--- config.mk ---
export PLATFORM = asap7
export DESIGN_NAME = nor_chain_sequencer
export DESIGN_NICKNAME = d
export VERILOG_FILES = /design/src/rtl/nor_seq_pkg.sv /design/src/rtl/nor2_cell.sv /design/src/rtl/nor_chain_sequencer.sv
export SDC_FILE = /design/constraint.sdc
export NUM_CORES = 1
export LEC_CHECK = 0
export ABC_AREA = 1
export BUFFER_PORTS_ARGS = -buffer_cell BUFx4_ASAP7_75t_R
export CELL_PAD_IN_SITES_DETAIL_PLACEMENT = 1
export CELL_PAD_IN_SITES_GLOBAL_PLACEMENT = 1
export CORE_MARGIN = 2
export CORE_UTILIZATION = 41
export CORNER = BC
export DETAILED_ROUTE_END_ITERATION = 8
export PLACE_DENSITY_LB_ADDON = 0.3
export SLEW_MARGIN = 20
export SYNTH_ARGS = -nofsm -noshare
export SYNTH_HDL_FRONTEND = slang
export SYNTH_SLANG_ARGS = --single-unit
--- constraint.sdc ---
# times in ps, capacitances in fF
create_clock -name clk -period 150 [get_ports clk]
set_input_delay 30 -clock clk [delete_from_list [all_inputs] [get_ports clk]]
set_output_delay 30 -clock clk [all_outputs]
set_load 2 [all_outputs]
--- src/rtl/nor_seq_pkg.sv ---
// Shared types and helpers for the time-multiplexed NOR chain sequencer.
package nor_seq_pkg;

  typedef enum logic [1:0] {
    IDLE = 2'd0,
    RUN  = 2'd1,
    DONE = 2'd2
  } seq_state_t;

  function automatic int cnt_width(input int stages);
    return $clog2(stages + 1);
  endfunction

endpackage

--- src/rtl/nor2_cell.sv ---
// Single combinational 2-input NOR; the one shared evaluation resource.
module nor2_cell (
  input  logic x,
  input  logic y,
  output logic z
);

  assign z = ~(x | y);

endmodule

--- src/rtl/nor_chain_sequencer.sv ---
// Evaluates a cascaded NOR chain one stage per clock through a single shared NOR
// cell, with valid/ready handshakes on the operand and result sides.
module nor_chain_sequencer
  import nor_seq_pkg::*;
#(
  parameter int STAGES = 3
) (
  input  logic              clk,
  input  logic              rst,
  input  logic              in_valid,
  output logic              in_ready,
  input  logic [STAGES:0]   ops,
  output logic              out_valid,
  input  logic              out_ready,
  output logic [STAGES-1:0] taps,
  output logic              result,
  output logic              busy
);

  localparam int CNT_W = cnt_width(STAGES);

  seq_state_t       state, next_state;
  logic [CNT_W-1:0] cnt;
  logic [STAGES:0]  ops_q;
  logic [STAGES-1:0] taps_q;
  logic             nor_x, nor_y, nor_z;
  logic             accept, last_stage;

  nor2_cell u_nor (
    .x(nor_x),
    .y(nor_y),
    .z(nor_z)
  );

  assign accept     = (state == IDLE) && in_valid;
  assign last_stage = (cnt == CNT_W'(STAGES - 1));

  // Stage 0 combines a and b; every later stage combines the previous tap with its side operand.
  always_comb begin
    nor_x = ops_q[0];
    nor_y = ops_q[1];
    for (int k = 1; k < STAGES; k++) begin
      if (cnt == CNT_W'(k)) begin
        nor_x = taps_q[k-1];
        nor_y = ops_q[k+1];
      end
    end
  end

  always_ff @(posedge clk or posedge rst) begin
    if (rst) begin
      state <= IDLE;
    end else begin
      state <= next_state;
    end
  end

  always_comb begin
    next_state = state;
    in_ready   = 1'b0;
    out_valid  = 1'b0;
    busy       = 1'b0;
    case (state)
      IDLE: begin
        in_ready = 1'b1;
        if (in_valid) next_state = RUN;
      end
      RUN: begin
        busy = 1'b1;
        if (last_stage) next_state = DONE;
      end
      DONE: begin
        busy      = 1'b1;
        out_valid = 1'b1;
        if (out_ready) next_state = IDLE;
      end
      default: next_state = IDLE;
    endcase
  end

  // Taps persist through DONE and IDLE; they are only cleared by the next accept.
  always_ff @(posedge clk or posedge rst) begin
    if (rst) begin
      cnt    <= '0;
      ops_q  <= '0;
      taps_q <= '0;
    end else if (accept) begin
      cnt    <= '0;
      ops_q  <= ops;
      taps_q <= '0;
    end else if (state == RUN) begin
      for (int k = 0; k < STAGES; k++) begin
        if (cnt == CNT_W'(k)) taps_q[k] <= nor_z;
      end
      cnt <= cnt + CNT_W'(1);
    end
  end

  assign taps   = taps_q;
  assign result = taps_q[STAGES-1];

endmodule

==> results of run 1 <==
[metal layers]
metal	global-route usage [%]	share of wire, %	up-vias
M4	1.49	8.0	13
M1	-	-	279
M7	0	0	-
M6	0	0	0
M5	1.78	4.7	0
M3	6.75	49	31
M2	6.77	38	352
[worst max-delay path by stage]
stage	cells after the start	slack, ps	to	startpoint
4_1_cts	4	-15	busy	state[1]
5_1_grt	4	-18	in_ready	state[0]
3_5_place_dp	4	5	busy	state[0]
2_1_floorplan	6	9	taps[0]	cnt[0]
3_3_place_gp	4	7	busy	state[0]
6_report	4	-16	in_ready	state[0]
[synthesized netlist by cell type (all sizes together)]
cell       instances
TIEHI              1
OR2                1
AOI21              3
NAND3              1
OAI21              4
BUF                1
DFFASRHQN         11
AND2               5
AND3               1
AO21               7
AO22               1
NAND2              8
INV               12
NOR2              11
[power breakdown]
group          switching (mW)  leakage, nW  internal (mW)
registers              0.0444         1.24          0.180
logic                   0.271         5.88          0.305
clock network          0.0387        0.174         0.0354
total                   0.355         7.30          0.521
[per-stage QoR]
step / hold slack (ps) / setup slack [ps] / setup TNS, ps
after floorplan: 29.6 / 8.56 / 0
after global placement: 50.5 / 6.98 / 0
after detailed placement: 50.6 / 5.18 / 0
after CTS: 17.2 / -14.8 / -50.3
after global routing: 15.7 / -18.5 / -112
final: 16.7 / -16.0 / -80.2
[cells in the final DEF (no fill, tap or decap), types with 2 or more instances in the layout]
cell type | synthesis | routed
NAND2x1 | 6 | 6
NAND2x2 | 2 | 2
INVx1 | 9 | 8
AOI21x1 | 3 | 3
BUFx4 | 0 | 11
AND2x2 | 4 | 4
DFFASRHQNx1 | 11 | 11
OAI21x1 | 4 | 4
BUFx3 | 0 | 14
BUFx6f | 0 | 4
INVx2 | 1 | 3
TIEHIx1 | 1 | 11
BUFx2 | 1 | 4
NOR2x1 | 11 | 11
AO21x1 | 7 | 7
[sequential cells by signal, summed over array words and instances (netlist names)]
| signal | count |
|---|---|
| cnt | 2 |
| state | 2 |
| taps | 3 |
| ops_q | 4 |
[cell type report]
class	count	share of cell area (%)
clock buffer	4	2.13
sequential	11	30.5
inverter	12	4.59
timing repair inverter	1	0.427
timing repair buffer	29	21.5
tie	11	3.52
tap	32	6.83
multi-input combinational	42	30.5
[cells by family (layout without fill, tap and decap cells)]
group                  after synthesis  in the layout  synth area share, %
buffers and inverters               13             46                 7.56
AO/OA/AOI/OAI                       15             15                 17.2
other                                1             11                0.482
flip-flops                          11             11                 46.0
AND/OR/NAND/NOR                     27             27                 28.8
[worst max-delay path: cells and delay by family, from the launching register on]
kind,cells,cell delay (ps)
buffers and inverters,3,44
DFF,1,47
and+or+nand+nor,1,15
[repair_timing]
action / 4_1_cts / 5_1_grt
resized for setup: 4 / 3
cloned: 0 / 1
pin swaps: 2 / 3
setup endpoints to repair: 3 / 11
setup buffers: 5 / 4
==> flow_summary.toml, run 1 <==
[cells_and_area]
nFillCells = 165
ff_latch_area_um2 = 4.17
multiInputGateArea_um2 = 4.17
final_area_um2 = 13.7
fin_util_pct = 68.1
final_cells = 142
syn2layout_area_growth_pct = 50.6
drive_above_1_share_pct = 41.8
antenna_cells = 0
nNetsFinal = 119

[floorplan]
start_util_pct = 45.2
rows = 16
die_w_um = 8.70
die_h_um = 8.70
ios = 15
fp.coreArea_um2 = 20.1
die-area_um2 = 75.7

[global_routing]
grt-ovfl-total = 0
grt_usage_pct = 3.44
grt_pass1_wl_um = 327
grt_start_max_net_pins = 12
grt_pass1_vias = 690

[pwr]
power_mw = 0.875
ir_drop_uv = 15000
p_per_area_nw_per_um2 = 64100
p_leak_nw = 7.30

[cts]
cts_sinks = 11
holdBufCountCts = 0
cts_made_buffers = 3
cts_tree = "done"
cts.path.max_buffers = 2
clkTransAtPathRegs_ps = 16
htree_levels = 1
root_buffer = "BUFx2"
worstSkewPairLatency_ps = 30

[min_path]
holdPathStages = 2
holdPathEnd = "ops_q[1]"
min-delay-path-class = "input pin to flop"
hp-start = "ops[1]"

[timing]
relSlewSlack_pct = 79.2
finalClockSkew_ps = 1.65
hold_viol = 0
rsz0062_at_grt = "true"
setup_violations = 10
layout_worst_path_cycle_share_pct = 111
drv_slew = 0
setup_slack_ps = -16.0
worstMarginPinSlew_ps = 66.6
post-route-min-period_ps = 166
fmax_mhz = 6030

[setup_path]
startpoint_type = "flop"
cp_slowest_cell = "DFFASRHQNx1"
cpMostUsedCell = "BUFx3"
rr_startpoint = "state[0]"
worstPathCellList = "BUFx3, BUFx3, AND2x4, BUFx6f"
end_kind = "output pin"
r2r_slack_ps = -8
slowest_delay_ps = 47
crit_required_ps = 120
arrival_ps = 136
ff2ff_path_depth = 7
r2r-end = "taps[0]"
worstSetupPathType = "flop to output pin"
critical_path.max_fanout = 2

[yosys]
synth_area_leaders = "DFFASRHQNx1 46%, NOR2x1 11%, AO21x1 6.8%, NAND2x1 5.8%, OAI21x1 5.1%"
synth_top_area_share_pct = 46.0
synth-seq-cells = 11
ys_seq_area_share_pct = 46.0
ys.warnings.count = 1
netlist_instances = 67
synth_top_cell_by_area = "DFFASRHQNx1"
syn_area_per_cell_um2 = 0.135
synthDistinctLibCells = 19
synth_area_um2 = 9.07

[drt]
wl_m4_um = 17
dr_wl_m3_um = 103
drcViolationCount = 0
wire_per_inst_um = 1.49
drtAntennaViolNets = 0
drt_iter0_markers = 1
viasPerCell = 4.75
vias = 675
drt-pass1-iter-count = 3
drt_wl_total_um = 212
wl_m2_um = 81

[place]
gp_congestion = 0.479
placed_area_um2 = 12.4
portBuffers = 14
placed_cells = 128
hpwl_um = 154

[status]
violations = "negative setup slack"
status = "finished, violations left"

[run]
drv_cap = 0
(Power assumes the default switching activity.)
==> run 2: changes to the inputs <==
Settings changed: CORE_ASPECT_RATIO set to 0.8.
==> flow_summary.toml, run 2 (synthesis gave the netlist of run 1 again) <==
[pwr]
power_mw = 0.900
p_per_area_nw_per_um2 = 66700
p_leak_nw = 7.43
ir_drop_uv = 19500

[drt]
drt-pass1-iter-count = 2
wl_m4_um = 30
viasPerCell = 5.30
vias = 715
drcViolationCount = 0
drtAntennaViolNets = 0
wl_m2_um = 88
drt_wl_total_um = 253
wire_per_inst_um = 1.87
drt_iter0_markers = 7
dr_wl_m3_um = 125

[setup_path]
startpoint_type = "flop"
rr_startpoint = "state[0]"
worstSetupPathType = "flop to output pin"
arrival_ps = 142
crit_required_ps = 120
r2r_slack_ps = -2
end_kind = "output pin"
critical_path.max_fanout = 3
r2r-end = "taps[2]"
ff2ff_path_depth = 7

[cells_and_area]
antenna_cells = 0
regMostFlops = "ops_q"
largest_reg_flops = 4
final_cells = 135
final_cell_mix = "11 x NOR2x1, 11 x DFFASRHQNx1, 11 x TIEHIx1, 11 x BUFx4, 10 x BUFx3"
nNetsFinal = 116
drive_above_1_share_pct = 39.3
ff_latch_area_um2 = 4.17
fin_util_pct = 68.8
nFillCells = 163
syn2layout_area_growth_pct = 48.7
multiInputGateArea_um2 = 4.17

[floorplan]
die_h_um = 8.21
fp.coreArea_um2 = 19.6
die-area_um2 = 76.0
rows = 14
die_w_um = 9.26
start_util_pct = 46.3
ios = 15

[cts]
clkTransAtPathRegs_ps = 18
root_buffer = "BUFx2"
cts_sinks = 11
holdBufCountCts = 0
cts.path.max_buffers = 2
cts_tree = "done"
cts_made_buffers = 3
htree_levels = 1
worstSkewPairLatency_ps = 31

[timing]
setup_slack_ps = -21.5
setup_violations = 6
relSlewSlack_pct = 78.5
worstMarginPinSlew_ps = 68.8
finalClockSkew_ps = 3.03
post-route-min-period_ps = 171
rsz0062_at_grt = "true"
drv_slew = 0
hold_viol = 0
fmax_mhz = 5830
layout_worst_path_cycle_share_pct = 114

[min_path]
holdPathStages = 2
hp-start = "ops[1]"
min-delay-path-class = "input pin to flop"
holdPathEnd = "ops_q[1]"

[status]
violations = "negative setup slack"
status = "finished, violations left"

[global_routing]
grt_start_max_net_pins = 12
grt_usage_pct = 3.32
grt_pass1_wl_um = 315
grt-ovfl-total = 0
grt_pass1_vias = 683

[place]
placed_cells = 124
portBuffers = 14
hpwl_um = 147
gp_congestion = 0.490

[run]
drv_cap = 0
[run 2: changes by cell type in the layout (fill, tap and decap cells not counted), sizes merged]
cell	delta
BUF	-3
[run 2: where the power goes]
| group | total, mW | internal [mW] | switching [mW] |
|---|---|---|---|
| clock network | 0.113 | 0.0715 | 0.0412 |
| registers | 0.227 | 0.180 | 0.0471 |
| logic | 0.560 | 0.284 | 0.276 |
| total | 0.900 | 0.535 | 0.364 |
[run 2: routing by layer]
metal	track usage [%]	part of all wire, %
M7	0	0
M3	6.44	49
M5	0.760	3.2
M4	2.88	12
M6	0	0
M2	6.18	35
[run 2: repair_timing]
item | CTS | global route
setup buffers | 3 | 3
cloned | 0 | 1
endpoints found under the setup margin | 3 | 10
pin swaps | 2 | 3
resized for setup | 6 | 0
[run 2: cell type report]
cell class | instances | area share, %
clock buffer | 4 | 3.35
inverter | 12 | 4.54
multi-input combinational | 42 | 30.9
sequential | 11 | 30.9
tap | 28 | 6.05
tie | 11 | 3.57
timing repair buffer | 26 | 20.2
timing repair inverter | 1 | 0.432
[run 2: how the worst max path moves through the flow]
stage,start,to,depth (start not counted)
floorplan,cnt[0],taps[0],6
global placement,cnt[1],taps[2],5
detailed placement,cnt[1],taps[1],5
CTS,state[0],busy,4
global route,state[0],busy,4
finish,state[0],busy,4
[run 2: through the flow]
step,TNS [ps],setup slack [ps],cell area [µm²],hold slack [ps]
after floorplan,0,8.56,9.51,29.6
after global placement,0,6.64,12.2,50.4
after detailed placement,0,5.15,12.2,50.6
after CTS,-34.5,-15.7,13.0,16.2
after global routing,-88.0,-26.3,13.5,13.5
final,-55.8,-21.5,13.5,15.0
[run 2: critical path: stages (launching register included)]
cell and delay [ps]:
DFFASRHQNx1 47, INVx1 14, NOR2x1 14, OR2x2 21, BUFx6f 13
